`config.mk`:
```
export PLATFORM = ihp-sg13g2
export DESIGN_NAME = pipelined_wide_adder
export DESIGN_NICKNAME = d
export VERILOG_FILES = /design/src/rtl/pipelined_wide_adder.sv
export SDC_FILE = /design/constraint.sdc
export NUM_CORES = 1
export LEC_CHECK = 0
export ABC_AREA = 1
export BUFFER_PORTS_ARGS = -buffer_cell sg13g2_buf_2
export CAP_MARGIN = 20
export CORE_MARGIN = 20
export CORE_UTILIZATION = 40
export DETAILED_ROUTE_END_ITERATION = 8
export HOLD_SLACK_MARGIN = 0.08
export REMOVE_ABC_BUFFERS = 1
export SETUP_SLACK_MARGIN = 0.3
export SLEW_MARGIN = 10
export SYNTH_ARGS = -nofsm -noshare
export SYNTH_HDL_FRONTEND = slang
export SYNTH_SLANG_ARGS = --single-unit
```
`constraint.sdc`:
```
create_clock -name clk -period 6.15 [get_ports clk]
set_input_delay 0.3075 -clock clk [delete_from_list [all_inputs] [get_ports clk]]
set_output_delay 0.3075 -clock clk [all_outputs]
set_load 0.03 [all_outputs]
```
`src/rtl/pipelined_wide_adder.sv`:
```
// Pipelined wide adder/subtractor with valid/ready handshaking.
// The (WA+1)-bit sum is built one SEG-bit segment per stage, LSB first; each
// stage consumes the carry registered by the stage before it. Operand bits not
// yet consumed, the finished low sum bits, the mode and the tag move down the
// pipe with the operation. Subtraction is A + ~zext(B) + 1: every stage inverts
// its B segment when the mode is 1, and the stage-0 carry-in is the mode bit.
module pipelined_wide_adder #(
    parameter int WA   = 37,
    parameter int WB   = 35,
    parameter int SEG  = 16,
    parameter int TAGW = 4
) (
    input  logic            clk,
    input  logic            rst,
    input  logic            in_valid,
    output logic            in_ready,
    input  logic            in_mode,
    input  logic [WA-1:0]   in_a,
    input  logic [WB-1:0]   in_b,
    input  logic [TAGW-1:0] in_tag,
    output logic            out_valid,
    input  logic            out_ready,
    output logic [WA:0]     out_sum,
    output logic [TAGW-1:0] out_tag
);
    localparam int W    = WA + 1;
    localparam int NSEG = (W + SEG - 1) / SEG;

    if (WB > WA) begin : g_width_check
        $error("pipelined_wide_adder: WB (%0d) must not exceed WA (%0d)", WB, WA);
    end

    logic [W-1:0] a_ext;
    logic [W-1:0] b_ext;

    assign a_ext = {1'b0, in_a};
    assign b_ext = W'(in_b);

    logic [NSEG-1:0] stage_valid;
    logic [NSEG-1:0] stage_load;

    // Stage k may load unless it and every stage after it are full while the
    // consumer stalls; bubbles therefore collapse toward the output.
    // NOTE: every variable written here is assigned on each pass, so no latch is inferred.
    always_comb begin
        logic all_full;
        all_full = 1'b1;
        for (int k = NSEG - 1; k >= 0; k--) begin
            all_full      = all_full & stage_valid[k];
            stage_load[k] = out_ready | ~all_full;
        end
    end

    assign in_ready = ~rst & stage_load[0];

    for (genvar k = 0; k < NSEG; k++) begin : g_stage
        localparam int LO   = k * SEG;
        localparam int WK   = (W - LO < SEG) ? (W - LO) : SEG;
        localparam int HI   = LO + WK;
        localparam int RW   = W - LO;
        localparam bit LAST = (k == NSEG - 1);

        logic            v_src;
        logic            m_src;
        logic            c_src;
        logic [TAGW-1:0] t_src;
        logic [RW-1:0]   a_src;
        logic [RW-1:0]   b_src;
        logic [WK-1:0]   b_seg;
        logic [WK-1:0]   seg_sum;
        logic [HI-1:0]   s_nxt;

        logic            v_q;
        logic [TAGW-1:0] t_q;
        logic [HI-1:0]   s_q;

        if (k == 0) begin : g_src
            assign v_src = in_valid & in_ready;
            assign m_src = in_mode;
            assign c_src = in_mode;
            assign t_src = in_tag;
            assign a_src = a_ext;
            assign b_src = b_ext;
            assign s_nxt = seg_sum;
        end else begin : g_src
            assign v_src = g_stage[k-1].v_q;
            assign m_src = g_stage[k-1].g_fwd.m_q;
            assign c_src = g_stage[k-1].g_fwd.c_q;
            assign t_src = g_stage[k-1].t_q;
            assign a_src = g_stage[k-1].g_fwd.a_q;
            assign b_src = g_stage[k-1].g_fwd.b_q;
            assign s_nxt = {seg_sum, g_stage[k-1].s_q};
        end

        assign b_seg = b_src[WK-1:0] ^ {WK{m_src}};

        if (LAST) begin : g_fwd
            // The top carry-out is the discarded borrow/overflow of bit WA+1.
            assign seg_sum = a_src[WK-1:0] + b_seg + WK'(c_src);
        end else begin : g_fwd
            logic            co;
            logic            c_q;
            logic            m_q;
            logic [RW-WK-1:0] a_q;
            logic [RW-WK-1:0] b_q;

            assign {co, seg_sum} = {1'b0, a_src[WK-1:0]} + {1'b0, b_seg} + (WK+1)'(c_src);

            // Forward the carry, the mode and the unconsumed operand bits.
            always_ff @(posedge clk or posedge rst) begin
                if (rst) begin
                    c_q <= 1'b0;
                    m_q <= 1'b0;
                    a_q <= '0;
                    b_q <= '0;
                end else if (stage_load[k] && v_src) begin
                    c_q <= co;
                    m_q <= m_src;
                    a_q <= a_src[RW-1:WK];
                    b_q <= b_src[RW-1:WK];
                end
            end
        end

        // Stage valid, tag and completed sum bits; data only moves with a real operation.
        // NOTE: state updates use non-blocking assignments so all stages shift together on the edge.
        // NOTE: data registers are reset too, which makes out_sum/out_tag read 0 out of reset.
        always_ff @(posedge clk or posedge rst) begin
            if (rst) begin
                v_q <= 1'b0;
                t_q <= '0;
                s_q <= '0;
            end else if (stage_load[k]) begin
                v_q <= v_src;
                if (v_src) begin
                    t_q <= t_src;
                    s_q <= s_nxt;
                end
            end
        end

        assign stage_valid[k] = v_q;
    end

    assign out_valid = g_stage[NSEG-1].v_q;
    assign out_sum   = g_stage[NSEG-1].s_q;
    assign out_tag   = g_stage[NSEG-1].t_q;

endmodule

```
Word-level counts from Yosys, hierarchy flattened
Index checks and enable logic that the tools add are counted.
{"block": "classes", "n_addsub": 6, "bitwise_logic": 14, "n_reduce_logical": 5}
{"op": "$add 16x16->17", "n": 2}
{"op": "$add 17x1->17", "n": 2}
{"op": "$xor 16x16->16", "n": 2}
{"op": "$add 5x6->6", "n": 1}
{"op": "$add 6x1->6", "n": 1}
{"op": "$reduce_and 2->1", "n": 3}
{"op": "$xor 3x6->6", "n": 1}
{"op": "$and 1x1->1", "n": 4}
{"op": "$not 1->1", "n": 4}
{"op": "$or 1x1->1", "n": 3}
{"op": "$logic_and 1x1->1", "n": 2}
{"block": "word_totals", "register_bits": 153, "input_bits": 81, "output_inout_bits": 44}

Logic depth before layout (Yosys ltp)
Gate-level depths: netlist (run 1).
{"block": "depth", "word_depth": 7, "mapped_depth": 23}

Worst setup path after synthesis (run 1)
No wires, ideal clock.
{"block": "synth_path", "path_kind": "input-to-reg", "start": "input in_mode", "end": "register g_stage[0].s_q[14]", "setup_time_ns": 0.118, "t_arrival_ns": 1.693, "path_slack_ns": 4.340, "stages": 23, "cell_sequence": "buf_8 inv_2 o21ai_1 a21oi_2 nor2_1 a21oi_2 nand2_2 nand3_1 nand2_1 nand3_1 nand2_1 nand2_2 nand2_2 nand2_1 nand2_1 nand3_1 nand2_1 nand3_1 nand2_2 nand2_1 nand2_1 nand3_1 nand2_1"}
{"block": "synth_via", "elab_chain_cells": 3}
{"element": "from (decl)", "line_no": "17", "source": "input logic in_mode,"}
{"element": "$xor 16x16->16", "line_no": "95", "source": "assign b_seg = b_src[WK-1:0] ^ {WK{m_src}};"}
{"element": "$add 16x16->17", "line_no": "107", "source": "assign {co, seg_sum} = {1'b0, a_src[WK-1:0]} + {1'b0, b_seg} + (WK+1)'(c_src);"}
{"element": "$add 17x1->17 *", "line_no": "107"}
{"element": "to (signal assigned)", "line_no": "137", "source": "s_q <= s_nxt;"}
{"element": "to (decl)", "line_no": "75", "source": "logic [HI-1:0] s_q;"}
Every way passes the cells marked *; elsewhere a longest branch is shown, timed or not.
A chain may end at the register's enable or synchronous reset.

Worst setup path in the final report (run 1)
{"block": "layout_path", "start": "register g_stage[0].g_fwd.m_q", "end": "register g_stage[1].g_fwd.c_q"}
{"block": "layout_via", "elab_chain_cells": 3}
{"element": "from (decl)", "line_no": "103", "source": "logic m_q;"}
{"element": "from (signal assigned)", "line_no": "118", "source": "m_q <= m_src;"}
{"element": "$xor 16x16->16", "line_no": "95"}
{"element": "$add 16x16->17", "line_no": "107"}
{"element": "$add 17x1->17", "line_no": "107"}
{"element": "to (signal assigned)", "line_no": "117", "source": "c_q <= co;"}
{"element": "to (decl)", "line_no": "102", "source": "logic c_q;"}
Every way passes these cells.

==> impl_metrics.ini, run 1 <==
[status]
status = finished, violations left
violations = fanout limit

[floorplan]
num_io_pins = 125
core_area_sq_um = 33400
dieWidth_um = 225
taps = 0
die_area_sq_um = 50600
die_y_um = 225
rows = 48
initial_utilization = 0.409

[global_routing]
grt_max_degree = 17
metal4_usage = 0
top_usage_layer = Metal2
grtUsagemetal2 = 0.154
first_global_vias = 5973
grt_pass1_wl_um = 36600
overflow = 0
grt_usage = 0.0617
use_metal3 = 0.0989
antenna_found_initial = 0

[clock_network]
clock_latency_ns = 0.37
clockBufferDepth = 3
post_cts.repair.setup_buffers = 0
path_clk_slew_ns = 0.03
cts_root_buf = buf_8
cts_buffers = 49
htreeDepth = 5
clock_sinks = 153
cts_tree = built

[placement]
place_ws_ns = 3.78
gp_congestion = 0.523
place_hpwl_um = 18000
port_buffers = 124

[finish]
nFillCells = 1921
syn_to_final_growth_pct = 20.9
diodes = 0
fin_util = 0.494
nNetsFinal = 1127
drive_gt1_frac = 0.185

[setup_path]
critical_path_class = reg2reg
crit_chain = buf_1 -> xor2_1 -> xnor2_1 -> nand2_2 -> nand3_1 -> nand3_1 -> nand2_2 -> nand3_1 -> nand2_2 -> nand2b_2 -> nand2_2 -> nand3b_1 -> nand2_2 -> nand3_1 -> nand2_2 -> nand2_2 -> nor2_2 -> nand2_1 -> a21oi_2
critPathLaunch = g_stage[0].g_fwd.m_q
cp-start-kind = flip-flop
cp_common_cell = nand2_2
reg2reg_slack_ns = 3.97
arrival_ns = 2.42
critPathCaptureType = flip-flop
required_ns = 6.39
r2r-start = g_stage[0].g_fwd.m_q
slowest_stage = buf_1
cpPeakStageDelay_ns = 0.26
path_max_fanout = 8

[sta]
finalCritPeriodShare = 0.354
clock_skew_ns = 0.00384
fmax_mhz = 459
slew_violations = 0
rsz0062_at_grt = no
drv_fanout = 1
hold_ws_ns = 0.116
fin_crit_ns = 2.18
setup_viol = 0
hold_viol_final = 0
setup_tns_ns = 0
tightestPinTransition_ns = 0.283
relSlewSlack = 0.887
worst_slack_ns = 3.97

[drt]
wl_per_cell_um = 21.7
first_iter_violations = 222
first_pass_iters = 4
drc = 0
via_count = 5634
drtAntennaViolNets = 0
vias_per_cell = 5.36
wl_um = 22800

[hold_path]
hold_path.class = in2reg
min_from = in_a[33]

[synthesis]
ys_seq_area_frac = 0.548
yosys_warnings = 1
synthCells = 837
synth_top_cell_by_area = dfrbpq_1
synth_area_leaders = dfrbpq_1 55%, nand2_1 7.1%, nor2_1 5.5%
synth-seq-cells = 153
avgSynthCellArea_sq_um = 16.3
synth_top_cell_area_share = 0.548
synth_cell_type_count = 27
syn_area_sq_um = 13700

[power_and_ir_drop]
powerDensity_nw_per_um2 = 220
leakage_nw = 1170
p_total_mw = 3.64
irDropWorstVdd_uv = 3890

[run]
maxCapViolations = 0
-- per-layer routing --
layer / wire length [um] / share of wire / vias up
Metal1: - / - / 3178
Metal2: 12700 / 0.56 / 2423
Metal3: 9960 / 0.44 / 30
Metal4: 172 / 0.0075 / 3
Metal5: 11 / 0.00048 / -
-- stage by stage --
step | std cells | area [sq um]
global placement | 994 | 15000
finish | 1051 | 16500
detailed placement | 994 | 15000
CTS | 1050 | 16500
floorplan | 804 | 13400
global route | 1051 | 16500
-- synthesized netlist by cell type --
master    instances
a21oi_1          65
nand3_1          24
inv_2             1
buf_2             1
buf_16            1
inv_1           103
xnor2_1          31
nand2_2          13
buf_4             1
nor2_1          104
nor2_2            2
buf_8             1
nand2b_1         14
xor2_1           36
nand2_1         134
nand4_1           1
mux2_1           38
a21oi_2           4
a21o_1            1
nand2b_2          1
nand3b_1          2
nor2b_1          16
o21ai_1          59
dfrbpq_1        153
buf_1            29
or2_1             1
or3_1             1
-- critical path: cells and delay by family, from the launching register on --
family	cells	cell delay, ns
simple gates	15	1.13
flops	1	0.23
xor+xnor	2	0.37
compound gates	1	0.06
buf+inv	1	0.26
-- flip-flops by register name, indices dropped and copies added (netlist names) --
name	count
g_stage.v_q	2
g_stage.s_q	48
out_valid	1
out_tag	4
g_stage.g_fwd.b_q	22
g_stage.g_fwd.m_q	2
g_stage.g_fwd.a_q	26
g_stage.t_q	8
out_sum	38
g_stage.g_fwd.c_q	2
-- cell usage in the layout, fill, tap and decap left out --
cell	netlist	final
a21o_1	1	1
a21oi_1	65	65
a21oi_2	4	4
buf_1	29	66
buf_16	1	16
buf_2	1	124
buf_8	1	33
dfrbpq_1	153	153
dlygate4sd3_1	0	1
inv_1	103	110
inv_2	1	1
mux2_1	38	38
nand2_1	134	134
nand2_2	13	13
nand2b_1	14	14
nand2b_2	1	1
nand3_1	24	24
nand3b_1	2	2
nand4_1	1	1
nor2_1	104	104
nor2_2	2	2
nor2b_1	16	16
o21ai_1	59	59
or2_1	1	1
or3_1	1	1
xnor2_1	31	31
xor2_1	36	36
-- final cells by class --
cell class | instances | area, sq um | area share
Sequential cell | 153 | 7500 | 0.453
Multi-Input combinational cell | 547 | 5310 | 0.321
Clock inverter | 7 | 38.1 | 0.00230
Clock buffer | 49 | 1500 | 0.0910
Inverter | 104 | 568 | 0.0343
Timing Repair Buffer | 191 | 1620 | 0.0980
-- kinds of logic (layout without fill, tap and decap cells) --
logic type	count (synthesis)	count (layout)	synth area share
AOI/OAI and AO/OA	129	129	0.0874
and+or+nand+nor	313	313	0.179
muxes	38	38	0.0504
buffers and inverters	137	351	0.0637
xor gates and xnor gates	67	67	0.0711
DFF	153	153	0.548
-- report_power, final --
| group | switching (mW) | total, mW | internal (mW) |
|---|---|---|---|
| combinational | 0.427 | 0.731 | 0.304 |
| sequential | 0.0852 | 1.80 | 1.72 |
| clock | 0.333 | 1.11 | 0.774 |
| total | 0.845 | 3.64 | 2.79 |
-- path summary, 6_finish.rpt --
check,endpoint,cells after the start
setup / recovery,g_stage[1].g_fwd.c_q,19
hold / removal,g_stage[0].g_fwd.a_q[17],3
setup reg to reg,g_stage[1].g_fwd.c_q,19
hold reg to reg,g_stage[1].s_q[5],2
max in group asynchronous,g_stage[0].s_q[10],7
min in group asynchronous,g_stage[0].g_fwd.b_q[6],2
-- repair_timing --
item,4_1_cts,5_1_grt
hold buffers,0,1
hold endpoints to repair,0,1
resized for setup,0,0
(Power assumes the default switching activity.)
==> run 2: changes to the inputs <==
--- a/config.mk
+++ b/config.mk
@@ -5,7 +5,7 @@
 export SDC_FILE = /design/constraint.sdc
 export NUM_CORES = 1
 export LEC_CHECK = 0
-export ABC_AREA = 1
+export ABC_AREA = 0
 export BUFFER_PORTS_ARGS = -buffer_cell sg13g2_buf_2
 export CAP_MARGIN = 20
 export CORE_MARGIN = 20
==> constraint.sdc (replaced) <==
create_clock -name clk -period 1.8 [get_ports clk]
set_input_delay 0.09 -clock clk [delete_from_list [all_inputs] [get_ports clk]]
set_output_delay 0.09 -clock clk [all_outputs]
set_load 0.03 [all_outputs]
==> run 2 against run 1 <==
The flow finishes with violations (fanout limit, setup timing). Utilization up 4.7 points. Global-route usage rose by 1.5 points. Hold slack improved by 0.0022 ns. Fmax decreased by 1.8%. Die area increased by 18%. Count of clock-buffer cells in the layout unchanged. Via count increased by 47%. Highest routed layer is now Metal4.
==> impl_metrics.ini, run 2 <==
[drt]
via_count = 8264
metal4_length_um = 799
metal3_length_um = 14700
drtAntennaViolNets = 0
first_iter_violations = 390
first_pass_iters = 4
vias_per_cell = 5.70
wl_per_cell_um = 24.0
wl_um = 34800
drc = 0
metal2Wirelength_um = 19300

[global_routing]
first_global_vias = 8321
overflow = 0
grt_usage = 0.0764
grt_max_degree = 17
grt_pass1_wl_um = 53500
antenna_found_initial = 0

[finish]
layout_common_cells = 246 x buf_1, 155 x buf_2, 145 x dfrbpq_1
largest_reg_flops = 48
diodes = 0
syn_to_final_growth_pct = 32.5
fin_util = 0.541
nFillCells = 2234
layout_commonest_cell = buf_1
nNetsFinal = 1525
regMostFlops = g_stage.s_q
drive_gt1_frac = 0.187

[clock_network]
htreeDepth = 5
clockBufferDepth = 3
clock_latency_ns = 0.39
cts_tree = built
path_clk_slew_ns = 0.02
clock_sinks = 153
cts_root_buf = buf_8
cts_buffers = 49

[hold_path]
hold_depth = 6
hold_path.class = in2reg
hold_path_end = g_stage[0].g_fwd.c_q
min_from = in_a[15]

[synthesis]
synth_top_cell_area_share = 0.450
ys.flop_type = dfrbpq_1
synthTopCellsByCount = 153 x dfrbpq_1, 111 x nand2_1, 107 x mux2_1
synth_cell_type_count = 38
yosys.area_share.simple = 0.164
synth_top_cell_by_area = dfrbpq_1
synth_area_leaders = dfrbpq_1 45%, mux2_1 12%, xnor2_1 6.5%
synthXorXnorAreaFrac = 0.0845
synthMuxAreaShare = 0.117
synth_compound_area_frac = 0.126
synth-seq-cells = 153
syn_area_sq_um = 16700
ys_seq_area_frac = 0.450
yosysMostFrequentCell = dfrbpq_1
synthCells = 1010
synth_comb_area_leader = simple AND/OR/NAND/NOR gates
yosys_warnings = 1
avgSynthCellArea_sq_um = 16.5

[power_and_ir_drop]
switching_share = 0.249
seqPwrFrac = 0.466
leakage_nw = 1340
p_comb_frac = 0.262
p_int_mw = 10.5
irDropWorstVdd_uv = 7340
clockPowerShare = 0.272
p_sw_mw = 3.48
p_total_mw = 14.0
powerDensity_nw_per_um2 = 633

[floorplan]
initial_utilization = 0.409
die_area_sq_um = 59600
dieWidth_um = 244
die_y_um = 244
rows = 53
taps = 0
num_io_pins = 125
core_area_sq_um = 40800

[sta]
tightestPinTransition_ns = 0.324
setup_tns_ns = -2.08
drv_fanout = 1
relSlewSlack = 0.871
rsz0062_at_grt = yes
setup_viol = 8
hold_viol_final = 0
slew_violations = 0
fin_crit_ns = 2.22
worst_slack_ns = -0.419
hold_ws_ns = 0.118
clock_skew_ns = 0.0422
finalCritPeriodShare = 1.23
fmax_mhz = 451

[setup_path]
path_max_fanout = 5
cpPeakStageDelay_ns = 0.19
cp_common_cell = buf_1
cp-start-kind = flip-flop
r2r-start = g_stage[0].g_fwd.b_q[0]
slowest_stage = dfrbpq_2
required_ns = 2.06
reg2reg_depth = 26
timing.rr.end = g_stage[1].s_q[18]
reg2reg_slack_ns = -0.42
critical_path_class = reg2reg
arrival_ns = 2.48
critPathCaptureType = flip-flop

[placement]
place_hpwl_um = 25100
gp_congestion = 0.524
port_buffers = 124

[status]
status = finished, violations left
violations = fanout limit, setup timing

[run]
maxCapViolations = 0
==> run 2: per-stage QoR <==
stage	worst slack [ns]	std cells	cell area (sq um)
4_1_cts	-0.231	1410	21600
6_report	-0.419	1449	22100
2_1_floorplan	-1.10	918	15800
3_3_place_gp	-0.367	1254	18600
3_5_place_dp	-0.440	1254	18600
5_1_grt	-0.591	1449	22100
==> run 2: worst max path at each step <==
stage                                       start                 endpoint  depth (start not counted)
final                     g_stage[0].g_fwd.b_q[0]       g_stage[1].s_q[18]                         26
after global routing      g_stage[0].g_fwd.b_q[0]       g_stage[1].s_q[18]                         26
after CTS                 g_stage[0].g_fwd.b_q[0]       g_stage[1].s_q[30]                         14
after detailed placement                  in_mode       g_stage[0].s_q[14]                         16
after global placement                    in_mode       g_stage[0].s_q[14]                         16
after floorplan                               rst  g_stage[0].g_fwd.a_q[0]                          1
==> run 2: routing by layer <==
metal,part of all wire,GRT usage,vias up
Metal4,0.023,0.00111,0
Metal2,0.56,0.196,3697
Metal3,0.42,0.117,139
Metal5,0,0,-
Metal1,-,-,4428
==> run 2: worst max-delay path: cells and delay by family (launching register included) <==
family,cells,cell delay [ns]
AOI/OAI and AO/OA,3,0.22
xor gates and xnor gates,1,0.12
buffers and inverters,20,1.37
DFF,1,0.19
and+or+nand+nor,2,0.18
==> run 2: cells by family after synthesis <==
| family | count (synthesis) |
|---|---|
| muxes | 107 |
| xor gates and xnor gates | 97 |
| AOI/OAI and AO/OA | 213 |
| DFF | 153 |
| buffers and inverters | 119 |
| and+or+nand+nor | 321 |
==> run 2: power by group through the flow <==
stage	Clock, mW	Combinational [mW]	Sequential [mW]
after global placement	0	3.18	6.53
after CTS	3.84	3.50	6.52
after global routing	4.03	4.00	6.63
after detailed placement	0	3.24	6.54
after floorplan	0	1.76	6.88
final	3.80	3.66	6.51
==> run 2: cell type report <==
class / count / area (sq um) / share of cell area
Timing Repair Buffer: 475 / 4490 / 0.203
Clock inverter: 7 / 38.1 / 0.00173
Clock buffer: 49 / 1500 / 0.0681
Sequential cell: 153 / 7510 / 0.340
Multi-Input combinational cell: 738 / 8380 / 0.380
Inverter: 27 / 149 / 0.00674
==> run 2: timing repair <==
action / in CTS / in global routing
resized for setup: 40 / 30
hold buffers: 53 / 9
pin swaps: 58 / 16
hold endpoints to repair: 54 / 5
setup endpoints to repair: 20 / 60
setup buffers: 47 / 30
==> run 3: changes to the inputs <==
--- a/config.mk
+++ b/config.mk
@@ -7,13 +7,13 @@
 export LEC_CHECK = 0
 export ABC_AREA = 0
 export BUFFER_PORTS_ARGS = -buffer_cell sg13g2_buf_2
-export CAP_MARGIN = 20
+export CAP_MARGIN = 30
 export CORE_MARGIN = 20
 export CORE_UTILIZATION = 40
 export DETAILED_ROUTE_END_ITERATION = 8
 export HOLD_SLACK_MARGIN = 0.08
+export MAX_ROUTING_LAYER = Metal4
 export REMOVE_ABC_BUFFERS = 1
-export SETUP_SLACK_MARGIN = 0.3
 export SLEW_MARGIN = 10
 export SYNTH_ARGS = -nofsm -noshare
 export SYNTH_HDL_FRONTEND = slang
==> run 3 against run 2 <==
Critical path type unchanged. The flow still finishes with violations (fanout limit, setup timing). Routed wire length fell by 1.8%. Utilization fell by 0.75 points. Register-to-register slack improved by 0.05 ns. Highest routed layer unchanged. Final area fell by 1.4%. Cell count fell by 1.4%. Combinational power fell by 4%. Total power fell by 1.0%. Sequential power barely moved. Critical path depth fell by 1. Critical endpoint unchanged.
==> impl_metrics.ini, run 3 (synthesis gave the netlist of run 2 again) <==
[finish]
layout_commonest_cell = buf_1
layout_common_cells = 236 x buf_1, 151 x buf_2, 150 x dfrbpq_1
nFillCells = 2259
drive_gt1_frac = 0.172
stdcell_area_sq_um = 21800
regMostFlops = g_stage.s_q
syn_to_final_growth_pct = 30.7
diodes = 0
nNetsFinal = 1504
largest_reg_flops = 48

[drt]
metal4_length_um = 880
drtAntennaViolNets = 0
first_iter_violations = 366
via_count = 8129
drc = 0
routed.top_layer = Metal4
metal2Wirelength_um = 18800
wl_per_cell_um = 23.9
wl_um = 34100
metal3_length_um = 14500
first_pass_iters = 5
vias_per_cell = 5.69

[placement]
port_buffers = 124
placed_cell_area_sq_um = 18600
gp_congestion = 0.650
place_ws_ns = -0.440
place_hpwl_um = 25100

[power_and_ir_drop]
p_sw_mw = 3.43
seqPwrFrac = 0.470
p_int_mw = 10.4
powerDensity_nw_per_um2 = 635
leakage_nw = 1350
p_total_mw = 13.8
p_comb_frac = 0.255
irDropWorstVdd_uv = 7780
switching_share = 0.248
clockPowerShare = 0.275

[status]
status = finished, violations left
violations = fanout limit, setup timing

[sta]
finalCritPeriodShare = 1.21
hold_ws_ns = 0.110
hold_viol_final = 0
fmax_mhz = 460
drv_fanout = 1
tightestPinTransition_ns = 0.457
slew_violations = 0
fin_crit_ns = 2.17
relSlewSlack = 0.818
worst_slack_ns = -0.373
clock_skew_ns = 0.0197
rsz0062_at_grt = yes
setup_viol = 11

[clock_network]
clock_latency_ns = 0.38
cts_root_buf = buf_8
path_clk_slew_ns = 0.02
htreeDepth = 5
cts_buffers = 49
clockBufferDepth = 3
clock_sinks = 153
cts_tree = built

[setup_path]
cp_common_cell = buf_1
critPathCaptureType = flip-flop
cpLargestDelayFamily = buffers and inverters
arrival_ns = 2.42
cp_num_cells = 25
cp-start-kind = flip-flop
path_max_fanout = 5
required_ns = 2.04
cp.buffers_inverters = 19
slowest_stage = dfrbpq_2
critical_path_class = reg2reg
cpPeakStageDelay_ns = 0.20
reg2reg_depth = 25

[floorplan]
die_area_sq_um = 59600
taps = 0
dieWidth_um = 244
initial_utilization = 0.409
die_y_um = 244
rows = 53
core_area_sq_um = 40800
num_io_pins = 125

[global_routing]
grt_max_degree = 17
grt_pass1_wl_um = 52900
antenna_found_initial = 0
overflow = 0
first_global_vias = 8283
grt_usage = 0.104

[hold_path]
hold_depth = 4
hold_path.class = in2reg

[run]
maxCapViolations = 0
==> run 3: cell count changes in the layout (fill, tap and decap cells not counted), sizes merged <==
| cell | before | now |
|---|---|---|
| dlygate4sd3 | 62 | 56 |
| buf | 462 | 447 |
==> run 3: path summary, 6_finish.rpt <==
check | slack, ns | start | endpoint
worst max-delay path | -0.37 | g_stage[0].g_fwd.b_q[0] | g_stage[1].s_q[18]
worst min-delay path | 0.11 | in_a[13] | g_stage[0].s_q[15]
worst max register to register | -0.37 | g_stage[0].g_fwd.b_q[0] | g_stage[1].s_q[18]
worst min register to register | 0.28 | out_sum[32] | out_sum[32]
max in group asynchronous | 0.79 | rst | out_sum[11]
min in group asynchronous | 0.47 | rst | g_stage[0].g_fwd.a_q[5]
==> run 3: per-layer routing <==
| layer | global-route usage | vias to the layer above |
|---|---|---|
| Metal1 | - | 4388 |
| Metal2 | 0.192 | 3599 |
| Metal3 | 0.117 | 142 |
| Metal4 | 0.00111 | 0 |
| Metal5 | - | - |
==> run 3: power by group through the flow <==
stage	clock network (mW)	logic [mW]	registers, mW
floorplan	0	1.76	6.88
global placement	0	3.18	6.53
detailed placement	0	3.24	6.54
CTS	3.84	3.44	6.52
global route	4.01	3.87	6.62
finish	3.80	3.53	6.50
==> run 3: metrics by stage <==
stage | util | cells | TNS [ns]
floorplan | - | 918 | -192.86
global placement | 0.456 | 1254 | -3.87
detailed placement | 0.456 | 1254 | -4.63
CTS | 0.524 | 1393 | -1.55
global route | 0.534 | 1428 | -4.57
finish | 0.534 | 1428 | -2.00
==> run 3: timing repair <==
action	CTS	global route
hold endpoints to repair	54	2
gates cloned	0	0
pin swaps	30	42
setup buffers	31	36
endpoints found under the setup margin	11	16
gates resized for setup	24	22
hold buffers	54	2
==> run 3: layout make-up <==
class	count	area [sq um]	share of cell area
Clock buffer	49	1500	0.0691
Clock inverter	7	38.1	0.00175
Inverter	27	149	0.00683
Multi-Input combinational cell	738	8320	0.382
Sequential cell	153	7500	0.345
Timing Repair Buffer	454	4260	0.196
==> run 3: tightest hold or removal path, stage by stage <==
cell and delay [ns]:
buf_2 0.09, o21ai_1 0.11, or4_1 0.08, nand3_1 0.05
